## src/rtl/i2s_receive_pkg.sv

```systemverilog
`default_nettype none
// ============================================================================
// Module      : i2s_receive_pkg
// Description : Shared channel encoding, word-length limits and sample width
//               for the I2S receiver and S/PDIF transmitter.
// Revision    : 1.0 - initial release
// ============================================================================
package i2s_receive_pkg;

    typedef enum logic {
        LEFT  = 1'b0,
        RIGHT = 1'b1
    } channel_t;

    localparam int MIN_WORD_BITS = 16;
    localparam int MAX_WORD_BITS = 63;
    localparam int SAMPLE_WIDTH  = 32;

    // Bit counter increment that sticks at the longest measurable word.
    function automatic logic [5:0] sat_inc(input logic [5:0] v);
        return (v == 6'(MAX_WORD_BITS)) ? v : v + 6'd1;
    endfunction

endpackage
`default_nettype wire

```

## src/rtl/i2s_sync_edge.sv

```systemverilog
`default_nettype none
// ============================================================================
// Module      : i2s_sync_edge
// Description : Multi-flop synchronizer with rising-edge detect on the
//               synchronized output.
// Revision    : 1.0 - initial release
// ============================================================================
module i2s_sync_edge #(
    parameter int SYNC_STAGES = 2
) (
    input  logic clk,
    input  logic rst_n,
    input  logic d,
    output logic q,
    output logic rise
);

    logic [SYNC_STAGES-1:0] r_sync;
    logic                   r_prev;

    always_ff @(posedge clk or negedge rst_n) begin
        if (!rst_n) begin
            r_sync <= '0;
            r_prev <= 1'b0;
        end else begin
            r_sync[0] <= d;
            for (int i = 1; i < SYNC_STAGES; i++) begin
                r_sync[i] <= r_sync[i-1];
            end
            r_prev <= r_sync[SYNC_STAGES-1];
        end
    end

    assign q    = r_sync[SYNC_STAGES-1];
    assign rise = r_sync[SYNC_STAGES-1] & ~r_prev;

endmodule
`default_nettype wire

```

## src/rtl/i2s_receive.sv

```systemverilog
`default_nettype none
// ============================================================================
// Module      : i2s_receive
// Description : I2S slave receiver with word-length auto-lock, frame error
//               detection and BCLK loss timeout; emits stereo sample pairs.
// Revision    : 1.0 - initial release
// ============================================================================
module i2s_receive
    import i2s_receive_pkg::*;
#(
    parameter int DATA_BITS   = 24,
    parameter int SYNC_STAGES = 2,
    parameter int TIMEOUT     = 256
) (
    input  logic                    clk,
    input  logic                    rst_n,
    input  logic                    i2s_bclk,
    input  logic                    i2s_lrclk,
    input  logic                    i2s_sdata,
    output logic [SAMPLE_WIDTH-1:0] data_left,
    output logic [SAMPLE_WIDTH-1:0] data_right,
    output logic                    sample_valid,
    output logic                    locked,
    output logic                    frame_error,
    output logic [5:0]              bits_per_channel
);

    localparam int IDLE_W = $clog2(TIMEOUT + 1);

    logic w_edge;
    logic w_lr_raw;
    logic w_sd;
    logic w_bclk_unused;
    logic w_lr_rise_unused;
    logic w_sd_rise_unused;

    i2s_sync_edge #(.SYNC_STAGES(SYNC_STAGES)) u_sync_bclk (
        .clk  (clk),
        .rst_n(rst_n),
        .d    (i2s_bclk),
        .q    (w_bclk_unused),
        .rise (w_edge)
    );

    i2s_sync_edge #(.SYNC_STAGES(SYNC_STAGES)) u_sync_lrclk (
        .clk  (clk),
        .rst_n(rst_n),
        .d    (i2s_lrclk),
        .q    (w_lr_raw),
        .rise (w_lr_rise_unused)
    );

    i2s_sync_edge #(.SYNC_STAGES(SYNC_STAGES)) u_sync_sdata (
        .clk  (clk),
        .rst_n(rst_n),
        .d    (i2s_sdata),
        .q    (w_sd),
        .rise (w_sd_rise_unused)
    );

    channel_t              w_lr;
    logic [31:0]           r_shift;
    logic [5:0]            r_bit_count;
    channel_t              r_lr_prev;
    logic [IDLE_W-1:0]     r_idle;
    logic                  r_primed;
    logic [5:0]            r_prev_len;
    logic                  r_left_ok;
    logic [SAMPLE_WIDTH-1:0] r_hold;

    logic                  w_boundary;
    logic [31:0]           w_shift_wr;
    logic [4:0]            w_bit_idx;
    logic [5:0]            w_len;
    logic [SAMPLE_WIDTH-1:0] w_word;
    logic                  w_mismatch;
    logic                  w_lock_now;
    logic                  w_timeout;

    assign w_lr       = channel_t'(w_lr_raw);
    assign w_boundary = (w_lr != r_lr_prev);
    assign w_bit_idx  = 5'd31 - r_bit_count[4:0];

    // Current edge's bit merged into the shift register; on a boundary this
    // is the trailing LSB of the word being committed.
    always_comb begin
        w_shift_wr = r_shift;
        if (r_bit_count < 6'd32) begin
            w_shift_wr[w_bit_idx] = w_sd;
        end
    end

    assign w_len      = sat_inc(r_bit_count);
    assign w_word     = SAMPLE_WIDTH'($signed(w_shift_wr[31 -: DATA_BITS]));
    assign w_mismatch = locked && (w_len != bits_per_channel);
    assign w_lock_now = locked ? !w_mismatch
                               : ((w_len == r_prev_len) && (w_len >= 6'(MIN_WORD_BITS)));
    assign w_timeout  = !w_edge && (r_idle == IDLE_W'(TIMEOUT - 1));

    always_ff @(posedge clk or negedge rst_n) begin
        if (!rst_n) begin
            r_shift          <= '0;
            r_bit_count      <= '0;
            r_lr_prev        <= LEFT;
            r_idle           <= '0;
            r_primed         <= 1'b0;
            r_prev_len       <= '0;
            r_left_ok        <= 1'b0;
            r_hold           <= '0;
            data_left        <= '0;
            data_right       <= '0;
            sample_valid     <= 1'b0;
            locked           <= 1'b0;
            frame_error      <= 1'b0;
            bits_per_channel <= '0;
        end else begin
            sample_valid <= 1'b0;
            frame_error  <= 1'b0;
            if (w_edge) begin
                r_idle    <= '0;
                r_lr_prev <= w_lr;
                if (!w_boundary) begin
                    r_shift     <= w_shift_wr;
                    r_bit_count <= sat_inc(r_bit_count);
                end else begin
                    r_shift     <= '0;
                    r_bit_count <= '0;
                    // The first boundary after reset/timeout only aligns to
                    // the word grid; the word before it is partial.
                    if (!r_primed) begin
                        r_primed <= 1'b1;
                    end else begin
                        r_prev_len <= w_len;
                        if (w_mismatch) begin
                            frame_error <= 1'b1;
                            locked      <= 1'b0;
                            r_left_ok   <= 1'b0;
                        end else begin
                            if (!locked && w_lock_now) begin
                                locked           <= 1'b1;
                                bits_per_channel <= w_len;
                            end
                            if (r_lr_prev == LEFT) begin
                                r_hold    <= w_word;
                                r_left_ok <= 1'b1;
                            end else if (w_lock_now && r_left_ok) begin
                                data_left    <= r_hold;
                                data_right   <= w_word;
                                sample_valid <= 1'b1;
                                r_left_ok    <= 1'b0;
                            end
                        end
                    end
                end
            end else if (w_timeout) begin
                locked      <= 1'b0;
                r_left_ok   <= 1'b0;
                r_bit_count <= '0;
                r_primed    <= 1'b0;
                r_prev_len  <= '0;
            end else begin
                r_idle <= r_idle + 1'b1;
            end
        end
    end

endmodule
`default_nettype wire

```

## config.mk

```make
export PLATFORM = asap7
export DESIGN_NAME = i2s_receive
export DESIGN_NICKNAME = d
export VERILOG_FILES = /design/src/rtl/i2s_receive_pkg.sv /design/src/rtl/i2s_sync_edge.sv /design/src/rtl/i2s_receive.sv
export SDC_FILE = /design/constraint.sdc
export NUM_CORES = 1
export LEC_CHECK = 0
export BUFFER_PORTS_ARGS = -buffer_cell BUFx2_ASAP7_75t_R
export CAP_MARGIN = 20
export CELL_PAD_IN_SITES_DETAIL_PLACEMENT = 2
export CELL_PAD_IN_SITES_GLOBAL_PLACEMENT = 2
export CORE_MARGIN = 0.5
export CORE_UTILIZATION = 38
export CORNER = BC
export DETAILED_ROUTE_END_ITERATION = 16
export GPL_ROUTABILITY_DRIVEN = 0
export HOLD_SLACK_MARGIN = 6.0
export PLACE_DENSITY_LB_ADDON = 0.1
export SETUP_SLACK_MARGIN = 50.0
export SYNTH_ARGS = -nofsm -noshare
export SYNTH_HDL_FRONTEND = slang
export SYNTH_SLANG_ARGS = --single-unit
```

## constraint.sdc

```tcl
# times in ps, capacitances in fF
create_clock -name clk -period 230 [get_ports clk]
set_input_delay 23 -clock clk [delete_from_list [all_inputs] [get_ports clk]]
set_output_delay 23 -clock clk [all_outputs]
set_load 2 [all_outputs]
```

== Word-level counts from Yosys, hierarchy flattened ==
Cells that the tools add are included.

* Register bits: 144
* Bits of input ports: 5
* Output and inout bits: 73
* Logic and storage cells: 98

* Add/sub/neg operators: 3
* Magnitude comparators: 4
* Eq/ne operators: 10
* Muxes and demuxes: 39
* Bitwise gates (word level): 4
* Reductions and logical operators: 19

{| class="wikitable"
|+ Operator list
! cell !! count
|-
| $mux 32 || 2
|-
| $mux 6 || 7
|-
| $bwmux 32 || 1
|-
| $mux 1 || 26
|-
| $mux 9 || 2
|-
| $reduce_and 5->1 || 2
|-
| $add 9x1->9 const B || 1
|-
| $eq 9x8->1 const B || 1
|-
| $reduce_and 4->1 || 2
|-
| $add 6x1->6 const B || 1
|-
| $eq 6x6->1 || 1
|-
| $eq 6x6->1 const B || 1
|-
| $ge 6x5->1 const B || 1
|-
| $logic_and 1x1->1 || 6
|-
| $lt 5x6->1 const B || 1
|-
| $lt 6x6->1 const B || 1
|-
| $ne 6x6->1 || 1
|-
| $reduce_and 6->1 || 1
|-
| $demux 1 s5 || 1
|-
| $ge 5x1->1 const B || 1
|-
| $sub 5x5->5 const A || 1
|-
| $ne 2x1->1 const B || 2
|-
| $ne 4x2->1 const B || 1
|-
| $reduce_and 2->1 || 2
|-
| other kinds (8) || 13
|}

== Longest topological paths before layout ==
Gate-level depths: netlist of run 1.

* Word-level depth: 13
* Mapped depth: 10
* Gate-level depth less buffers: 7

== Modules after synthesis ==
From an unflattened synthesis of run 1, not the netlist that was laid out.

* Cell total of the unflattened synthesis: 717
* Area total of the unflattened synthesis: 111.347 um^2

{| class="wikitable"
|+ Modules (own cells, without submodules)
! module !! times used !! cells an instance !! area an instance (um^2) !! sequential area each (um^2)
|-
| i2s_receive || 1 || 696 || 107.017 || 48.901
|-
| i2s_sync_edge || 3 || 7 || 1.443 || 1.137
|}

== Worst setup path after synthesis of run 1 ==
No wires, ideal clock.

* Path type: reg-to-reg
* From: register r_bit_count[2]
* To: register r_hold[8]
* Setup time: 15.3 ps
* Data arrival time: 247.6 ps
* Data required time: 214.7 ps
* Slack: -32.9 ps
* Stages on the path, launching flop included: 11
* Buffers on the path: 3
* Clock period less this slack: 262.9 ps
* Cells stage by stage: DFFASRHQNx1 BUFx4f OR4x1 OA21x2 XNOR2x1 OA211x2 AO21x2 BUFx6f BUFx3 AND3x1 AOI21x1

* Cells in the longest elaborated chain, start to end: 7
* Elaborated cells on any way between the ends: 16
* Classes of those cells: add/sub: 2; order compare: 3; eq/ne: 2; mux: 5; bitwise: 1; reduce/logical: 3

{| class="wikitable"
|+ RTL lines
! what !! line !! source
|-
| from (decl) || i2s_receive.sv:63 || <nowiki>logic [5:0] r_bit_count;</nowiki>
|-
| from (signal assigned) || i2s_receive.sv:124 || <nowiki>r_bit_count <= sat_inc(r_bit_count);</nowiki>
|-
| $sub 5x5->5 || i2s_receive.sv:82 || <nowiki>assign w_bit_idx = 5'd31 - r_bit_count[4:0];</nowiki>
|-
| $lt 5x6->1 (implied by the code) or $ge 5x1->1 (tied branches) || i2s_receive.sv:89 || <nowiki>w_shift_wr[w_bit_idx] = w_sd;</nowiki>
|-
| $logic_and 1x1->1 (implied by the code) || i2s_receive.sv:89 ||
|-
| $mux 1 (implied by the code) || i2s_receive.sv:89 ||
|-
| $demux 1 s5 || i2s_receive.sv:89 ||
|-
| $bwmux 32 || i2s_receive.sv:89 ||
|-
| $mux 32 || i2s_receive.sv:88 || <nowiki>if (r_bit_count < 6'd32) begin</nowiki>
|-
| to (signal assigned) || i2s_receive.sv:144 || <nowiki>r_hold <= w_word;</nowiki>
|-
| to (decl) || i2s_receive.sv:69 || <nowiki>logic [SAMPLE_WIDTH-1:0] r_hold;</nowiki>
|}

Several ways; a longest one is shown, not always the timed one. The select of a mux whose other input is x is not followed.
A chain may end at the register's enable or synchronous reset.

== Worst setup path after layout of run 1 ==
* From: register r_bit_count[2]
* To: register data_right[6]

* Cells in the longest elaborated chain, start to end: 8
* Elaborated cells on any way between the ends: 22
* Classes of those cells: add/sub: 2; order compare: 4; eq/ne: 3; mux: 6; bitwise: 1; reduce/logical: 6

{| class="wikitable"
|+ RTL lines
! what !! line !! source
|-
| branches (longest 8 deep; another with $lt 5x6->1) || -- ||
|-
| to (signal assigned) || i2s_receive.sv:148 || <nowiki>data_right <= w_word;</nowiki>
|-
| to (decl) || i2s_receive.sv:21 || <nowiki>output logic [SAMPLE_WIDTH-1:0] data_right,</nowiki>
|}

Parallel ways; which one is timed is not known. The select of a mux whose other input is x is not followed.

==> flow_summary_export.csv, run 1 <==
group,metric,value,unit
route,dr.pass1.iters,4,
timing,maxSlewHeadroom,38.8,%
timing,final.setup_skew,4.21,ps
logic_synthesis,netlist_top_cells_area,"DFFASRHQNx1 (50%), AOI21x1 (6.7%), OAI22x1 (5.1%), AND3x1 (4.9%), BUFx2 (3.9%)",
global_routing,gr-total-overflow,0,
place,post-dp-hpwl,1740,µm
global_routing,busiest_layer,"M2",
layout,nFillCells,1704,
logic_synthesis,async_flop_share,100,%
global_routing,grt_pass1_wl,3840,µm
timing,grt_setup_unrepaired,"yes",
worst_setup_path,r2r-end,"data_right[6]",
layout,finalNetCount,961,
worst_setup_path,worst_path_most_repeated_cell,"BUFx3",
timing,fin_crit_sh,119,%
place,dp_worst_setup_slack,-39.0,ps
floorplanning,coreArea,266,µm²
floorplanning,fp.dieH,17.5,µm
logic_synthesis,seq_area_frac_synth,49.9,%
layout,final_cell_mix,"DFFASRHQNx1 (136), TIEHIx1 (136), BUFx2 (95), INVx1 (74), BUFx3 (71)",
timing,tightest_slew,196,ps
worst_setup_path,worst-endpoint-required,276,ps
worst_setup_path,cp_max_fo,9,
global_routing,grtUsageTotal,9.93,%
layout,drive_gt1_share,37.0,%
place,dpl_cell_area,120,µm²
pwr,ir_worst_vdd,6.28,mV
logic_synthesis,netlist_area,103,µm²
route,route.vias.total,7319,
route,drt_iter0_markers,112,
timing,slew_viol_final,0,
timing,period_needed,273,ps
outcome,violations,"setup timing",
clocking,cts-root-buf,"BUFx4",
pwr,p_per_area,17200,nW/µm²
logic_synthesis,synth_seq_cells,136,
timing,hold_viol,0,
route,drc,0,
global_routing,grt_max_degree,50,
logic_synthesis,synth_cell_types,39,
clocking,clk_pin_slew,13,ps
clocking,cts_tree,"done",
worst_setup_path,cp_slowest_cell,"DFFASRHQNx1",
timing,tns,-2974,ps
worst_setup_path,cp.arrival,319,ps
logic_synthesis,synth.top_cell.area_share,49.9,%
global_routing,grt_util_m3,21.7,%
floorplanning,top_level_ports,78,
timing,postLayoutSetupSlackWorst,-42.7,ps
logic_synthesis,synth_warnings,1,
outcome,status,"complete, but fails checks",
worst_setup_path,rr_worst_depth,9,
global_routing,grt.m2_usage,22.6,%
timing,timing.fmax,3670,MHz
worst_setup_path,crit_type,"register to register",
layout,area_delta_synth_final,29.7,%
logic_synthesis,synth_cells,664,
layout,diodes,0,
layout,design_area,134,µm²
logic_synthesis,ys.flop_type,"DFFASRHQNx1",
floorplanning,rows,60,
worst_setup_path,reg2reg_slack,-43,ps
worst_setup_path,slowest_delay,47,ps
global_routing,use_m4,1.86,%
logic_synthesis,yosysTopAreaCell,"DFFASRHQNx1",
global_routing,grt_pass1_vias,7122,
floorplanning,dieArea,306,µm²
worst_hold_path,hp-class,"primary input to async pin",
clocking,cts.sinks,136,
worst_setup_path,regToRegStartpoint,"r_bit_count[2]",
route,wirelength,2580,µm
flow_run,cap_violations,0,
clocking,htreeDepth,4,
route,antenna_left,0,
floorplanning,initial_core_util,38.9,%
route,viasPerCell,6.72,
pwr,p_leak,0.0758,µW
place,io_buffers,77,
route,wire_per_inst,2.37,µm
worst_setup_path,cp-start-kind,"register",
logic_synthesis,syn_area_per_cell,0.156,µm²
worst_setup_path,end_kind,"register",
floorplanning,die_w,17.5,µm
worst_setup_path,crit_chain,"BUFx3, OR3x1, OA21x2, XNOR2x2, AND4x1, AO21x2, NAND3x2, BUFx3, AOI21x1",
clocking,numCtsBuffers,17,
timing,finalSetupViolations,82,
clocking,clockBufferDepth,2,
clocking,clk_latency,63,ps
-- stage by stage --
stage	util (%)	total power [µW]	std cells	hold WS, ps
final	50.4	2300	1089	8.25
after detailed placement	45.0	1310	997	24.1
after global placement	45.0	1300	997	24.1
after CTS	48.5	2250	1059	7.00
after global routing	50.4	2370	1089	8.08
after floorplan	-	1200	799	6.10
-- report_power, final --
part	total [µW]	switching [µW]	internal, µW
Clock	883	428	456
Sequential	853	95.1	758
Combinational	565	283	282
Total	2300	805	1500
-- area by class of cell --
class                      instances  area (µm²)  area share (%)
tap                              120        3.50            2.61
sequential                       136        51.6            38.4
clock inverter                    15        1.85            1.38
inverter                          80        3.65            2.72
clock buffer                      17        3.37            2.51
tie                              136        5.95            4.44
multi-input combinational        376        44.3            33.0
timing repair buffer             209        20.0            14.9
-- synthesized netlist by cell type, types with 2 or more instances --
cell,number
OA211x2,4
OR3x1,8
AND3x1,58
OAI21x1,19
AND2x2,15
AO21x2,2
DFFASRHQNx1,136
AND4x1,35
BUFx6f,8
OR2x2,2
AO32x1,5
NAND2x1,34
NOR2x1,8
OR4x1,5
INVx1,80
AO21x1,32
NOR3x1,2
OAI22x1,36
OA21x2,16
XNOR2x2,5
BUFx4f,3
XOR2x2,5
AND5x1,2
BUFx3,4
BUFx2,55
AO31x2,14
AOI21x1,59
-- worst max path at each step --
stage	start	end	slack, ps	depth (start not counted)
global placement	r_bit_count[2]	data_left[19]	-34	8
finish	r_bit_count[2]	data_right[6]	-43	9
detailed placement	r_bit_count[2]	data_right[15]	-39	8
global route	r_bit_count[2]	data_right[5]	-47	9
CTS	r_bit_count[2]	data_right[14]	-34	9
floorplan	r_bit_count[3]	data_left[17]	-30	9
-- registers in the layout, indices dropped and copies added (netlist names), 2 cells and up --
signal and flops:
u_sync_bclk.r_sync 2, r_idle 9, r_hold 24, r_shift 24, u_sync_sdata.r_sync 2, r_bit_count 6, u_sync_lrclk.r_sync 2, r_prev_len 6
data_right 24, bits_per_channel 6, data_left 24
-- cells by family (layout without fill, tap and decap cells) --
family | Yosys count | after routing | share of synthesized area [%]
other | 1 | 136 | 0.0423
DFF | 136 | 136 | 49.9
AOI/OAI and AO/OA | 192 | 192 | 23.4
buffers and inverters | 151 | 321 | 9.32
xor gates and xnor gates | 11 | 11 | 1.72
and+or+nand+nor | 173 | 173 | 15.7
-- per-layer routing --
metal	share of wire (%)	wire, µm	vias to the layer above
M3	55	1410	270
M2	39	997	4267
M5	1.7	44	0
M1	-	-	2723
M7	0	0	-
M6	0	0	0
M4	4.9	125	59
-- worst max-delay path: cells and delay by family, from the launching register on --
family                    cells  cell delay (ps)
and+or+nand+nor               3               70
buffers and inverters         2               53
AOI/OAI and AO/OA             3               59
DFF                           1               47
xor gates and xnor gates      1               20
-- what timing repair did --
item,in CTS,in global routing
hold endpoints to repair,52,0
gates cloned,0,5
resized for setup,43,60
setup endpoints to repair,146,139
hold buffers,19,0
pin swaps,13,32
setup buffers,11,25
Note: power is estimated with default switching activity, not from simulation.
==> run 2, diff against run 1 <==
- CORE_UTILIZATION: 38 -> 45
- clock period: 230 -> 340 ps (I/O delays scaled with it)
==> flow_summary_export.csv, run 2 (synthesis gave the netlist of run 1 again) <==
group,metric,value,unit
floorplanning,top_level_ports,78,
flow_run,cap_violations,0,
route,drc,0,
global_routing,grt_pass1_wl,3650,µm
pwr,ir_worst_vdd,3.99,mV
clocking,cts-root-buf,"BUFx4",
timing,timing.fmax,3490,MHz
floorplanning,dieArea,261,µm²
timing,hold_viol,0,
layout,drive_gt1_share,25.2,%
place,dpl_cell_area,114,µm²
place,post-dp-hpwl,1580,µm
worst_setup_path,cp.arrival,332,ps
route,wl_m3,1230,µm
global_routing,gr-total-overflow,0,
global_routing,grtUsageTotal,10.8,%
floorplanning,coreArea,224,µm²
route,drt_iter0_markers,191,
clocking,clockBufferDepth,2,
layout,diodes,0,
clocking,cts.sinks,136,
timing,grt_setup_unrepaired,"yes",
clocking,htreeDepth,4,
floorplanning,die_w,16.2,µm
layout,design_area,122,µm²
worst_setup_path,crit_type,"register to register",
global_routing,grt_max_degree,69,
route,route.vias.total,7025,
timing,final.setup_skew,4.94,ps
route,wl_m2,858,µm
clocking,numCtsBuffers,17,
clocking,clk_pin_slew,13,ps
timing,fin_crit_sh,84.4,%
timing,maxSlewHeadroom,56.6,%
timing,tns,0,ps
pwr,p_per_area,12100,nW/µm²
outcome,status,"complete, no violations",
clocking,cts_tree,"done",
timing,tightest_slew,139,ps
route,antenna_left,0,
worst_setup_path,worst-endpoint-required,385,ps
floorplanning,rows,55,
place,io_buffers,77,
floorplanning,fp.dieH,16.2,µm
timing,finalSetupViolations,0,
route,route.m4.wl,149,µm
global_routing,grt_pass1_vias,6851,
route,dr.pass1.iters,3,
layout,final_cell_mix,"DFFASRHQNx1 (136), TIEHIx1 (136), BUFx2 (93), INVx1 (80), AOI21x1 (59)",
worst_setup_path,cp_max_fo,21,
route,wire_per_inst,2.31,µm
floorplanning,initial_core_util,46.2,%
worst_setup_path,cp-start-kind,"register",
route,wirelength,2280,µm
layout,area_delta_synth_final,17.5,%
worst_hold_path,hp-class,"primary input to register",
worst_setup_path,end_kind,"register",
pwr,p_leak,0.0587,µW
layout,finalNetCount,871,
clocking,clk_latency,63,ps
route,viasPerCell,7.12,
timing,slew_viol_final,0,
timing,period_needed,287,ps
## run 2: cell types whose count changed in the layout (fill, tap and decap cells not counted), moves of 4 or more
cell	delta
NAND2x1	+6
INVx1	+6
AND3x4	-8
BUFx12f	-4
AND3x1	+10
INVx2	-4
AO21x2	-24
AND2x4	-4
BUFx3	-55
AO21x1	+24
AND2x2	+4
NAND2x2	-6
BUFx6f	-32
## run 2: area by class of cell
class                           instances  area [µm²]
Inverter                               80        3.50
Fill cell                            1484         102
Sequential cell                       136        51.6
Tap cell                              110        3.21
Timing Repair Buffer                  119        9.87
Tie cell                              136        5.95
Clock buffer                           22        4.42
Clock inverter                          8       0.714
Multi-Input combinational cell        376        42.3
## run 2: worst paths after layout
check / from / end / slack [ps] / cells after the start
setup reg to reg: r_bit_count[3] / data_right[1] / 53 / 8
hold reg to reg: u_sync_sdata.r_sync[0] / u_sync_sdata.r_sync[1] / 30 / 1
hold / removal: i2s_lrclk / u_sync_lrclk.r_sync[0] / 18 / 5
setup / recovery: r_bit_count[3] / data_right[1] / 53 / 8
max in group asynchronous: rst_n / r_shift[15] / 219 / 7
min in group asynchronous: rst_n / r_idle[6] / 18 / 5
## run 2: routing by layer
layer  GRT usage, %  share of wire, %  vias up
M7                0                 0        -
M6                0                 0        0
M5             2.48               1.8        0
M4             2.38               6.5       49
M3             23.5                54      313
M2             24.2                38     4122
M1                -                 -     2541
## run 2: timing repair
item	in CTS	in global routing
gates resized for setup	4	17
hold endpoints to repair	15	14
setup buffers	2	2
setup endpoints to repair	69	69
hold buffers	13	4
pin swaps	0	4
## run 2: through the flow
stage	worst slack [ps]	hold slack [ps]	cells	util, %	total power [µW]
floorplan	77.1	17.1	799	-	804
global route	48.7	14.9	987	54.3	1520
CTS	50.2	7.66	980	53.8	1480
finish	53.2	18.0	987	54.3	1480
detailed placement	42.3	31.4	935	50.9	845
global placement	48.3	31.1	935	50.9	837
## run 2: critical path: stages, from the launching register on
cell and delay, ps:
DFFASRHQNx1 51, OR4x2 44, OR3x2 33, NAND2x1 19
OA211x2 23, AO21x2 28, NAND3x2 14, BUFx12f 19
OAI21x1 17
## run 2: power by group
part           internal, µW  switching [µW]
Combinational           106             157
Sequential              513            71.5
Clock                   377             251
==> run 3, diff against run 2 <==
- CORE_UTILIZATION: 45 -> 38
- clock period: 340 -> 250 ps (I/O delays scaled with it)
==> flow_summary_export.csv, run 3 (synthesis gave the netlist of run 1 again) <==
group,metric,value,unit
flow_run,cap_violations,0,
worst_setup_path,end_kind,"register",
place,dp_cells,986,
timing,maxSlewHeadroom,65.1,%
route,wirelength,2460,µm
outcome,status,"complete, but fails checks",
timing,fin_crit_sh,109,%
global_routing,use_m4,1.88,%
layout,final_cell_mix,"DFFASRHQNx1 (136), TIEHIx1 (136), BUFx2 (94), INVx1 (77), AOI21x1 (59)",
clocking,clk_latency,63,ps
floorplanning,top_level_ports,78,
clocking,clockBufferDepth,2,
timing,final.setup_skew,4.66,ps
route,dr.pass1.iters,3,
clocking,clk_pin_slew,13,ps
clocking,htreeDepth,4,
layout,design_area,131,µm²
route,drc,0,
clocking,cts.sinks,136,
layout,diodes,0,
worst_setup_path,worst-endpoint-required,305,ps
timing,period_needed,272,ps
timing,hold_viol,0,
layout,area_delta_synth_final,26.7,%
worst_setup_path,slowest_delay,50,ps
route,wire_per_inst,2.31,µm
worst_hold_path,worstHoldPathCells,5,
global_routing,grt.m2_usage,22.5,%
floorplanning,fp.dieH,17.5,µm
route,viasPerCell,6.86,
global_routing,gr-total-overflow,0,
worst_setup_path,cp_slowest_cell,"DFFASRHQNx1",
layout,nFillCells,1673,
global_routing,grt_util_m3,22.5,%
worst_setup_path,cp_max_fo,12,
outcome,violations,"setup timing",
place,dpl_cell_area,119,µm²
floorplanning,die_w,17.5,µm
clocking,numCtsBuffers,17,
place,post-dp-hpwl,1740,µm
timing,tightest_slew,112,ps
floorplanning,rows,60,
worst_setup_path,rr_worst_depth,8,
layout,final_cells,1065,
route,drt_iter0_markers,104,
pwr,ir_worst_vdd,5.98,mV
layout,drive_gt1_share,33.1,%
worst_setup_path,crit_chain,"OR4x2, OR3x2, AOI211x1, OA222x2, AO21x2, BUFx4f, AND4x1, AOI21x1",
route,route.vias.total,7309,
timing,timing.fmax,3680,MHz
worst_setup_path,cp-start-kind,"register",
global_routing,grtUsageTotal,10.1,%
pwr,p_per_area,15800,nW/µm²
pwr,p_leak,0.0711,µW
timing,slew_viol_final,0,
layout,finalNetCount,937,
floorplanning,coreArea,266,µm²
global_routing,grt_pass1_vias,7234,
global_routing,busiest_layer,"M3",
worst_setup_path,crit_type,"register to register",
clocking,cts-root-buf,"BUFx4",
place,dp_worst_setup_slack,-22.6,ps
floorplanning,initial_core_util,38.9,%
global_routing,grt_max_degree,50,
floorplanning,dieArea,306,µm²
route,antenna_left,0,
worst_setup_path,cp.arrival,327,ps
timing,grt_setup_unrepaired,"yes",
timing,postLayoutSetupSlackWorst,-21.9,ps
global_routing,grt_pass1_wl,3910,µm
clocking,cts_tree,"done",
place,io_buffers,77,
worst_hold_path,hp-class,"primary input to register",
timing,finalSetupViolations,82,
-- run 3: path summary, 6_finish.rpt --
check                                       startpoint                endpoint  slack (ps)
worst min register to register  u_sync_sdata.r_sync[0]  u_sync_sdata.r_sync[1]          29
worst min-delay path                         i2s_sdata  u_sync_sdata.r_sync[0]           9
max in group asynchronous                        rst_n              r_hold[11]         194
worst max-delay path                    r_bit_count[2]            data_left[0]         -22
min in group asynchronous                        rst_n  u_sync_lrclk.r_sync[0]          10
worst max register to register          r_bit_count[2]            data_left[0]         -22
-- run 3: layout make-up --
class                   count  area [µm²]  share of cell area [%]
multi-input cells         377        43.8                    33.5
clock inverters            13        1.92                    1.47
repair buffers            184        17.0                    13.0
inverters                  80        3.54                    2.70
flip-flops and latches    136        51.6                    39.4
clock buffers              19        3.72                    2.84
tie cells                 136        5.95                    4.54
well taps                 120        3.50                    2.67
-- run 3: worst max-delay path, delay by kind of cell, from the launching register on --
kind | cells | cell delay (ps)
and+or+nand+nor | 3 | 100
buffers and inverters | 1 | 25
DFF | 1 | 50
AOI/OAI and AO/OA | 4 | 80
-- run 3: metal layers --
layer | share of wire (%) | wire length (µm)
M2 | 39 | 946
M3 | 55 | 1350
M4 | 4.8 | 117
M5 | 1.7 | 41
M6 | 0 | 0
M7 | 0 | 0
-- run 3: power breakdown --
group	switching, µW	internal (µW)	total [µW]
clock	386	452	837
sequential	91.1	697	789
combinational	243	205	449
total	720	1350	2070
-- run 3: metrics by stage --
stage | TNS, ps | util, % | power [µW] | hold slack [ps]
floorplan | -496 | - | 1100 | 8.10
global placement | -915 | 44.6 | 1180 | 26.1
detailed placement | -1225 | 44.6 | 1190 | 26.4
CTS | -1163 | 48.6 | 2070 | 6.15
global route | -2003 | 49.3 | 2140 | 6.88
finish | -1455 | 49.3 | 2070 | 9.46
-- run 3: what timing repair did --
action                                 CTS  global route
setup buffers                           12            10
endpoints found under the hold margin   65             2
setup endpoints to repair              119           112
gates cloned                             7             0
hold buffers                            16             2
pin swaps                               21             4
gates resized for setup                 57            20
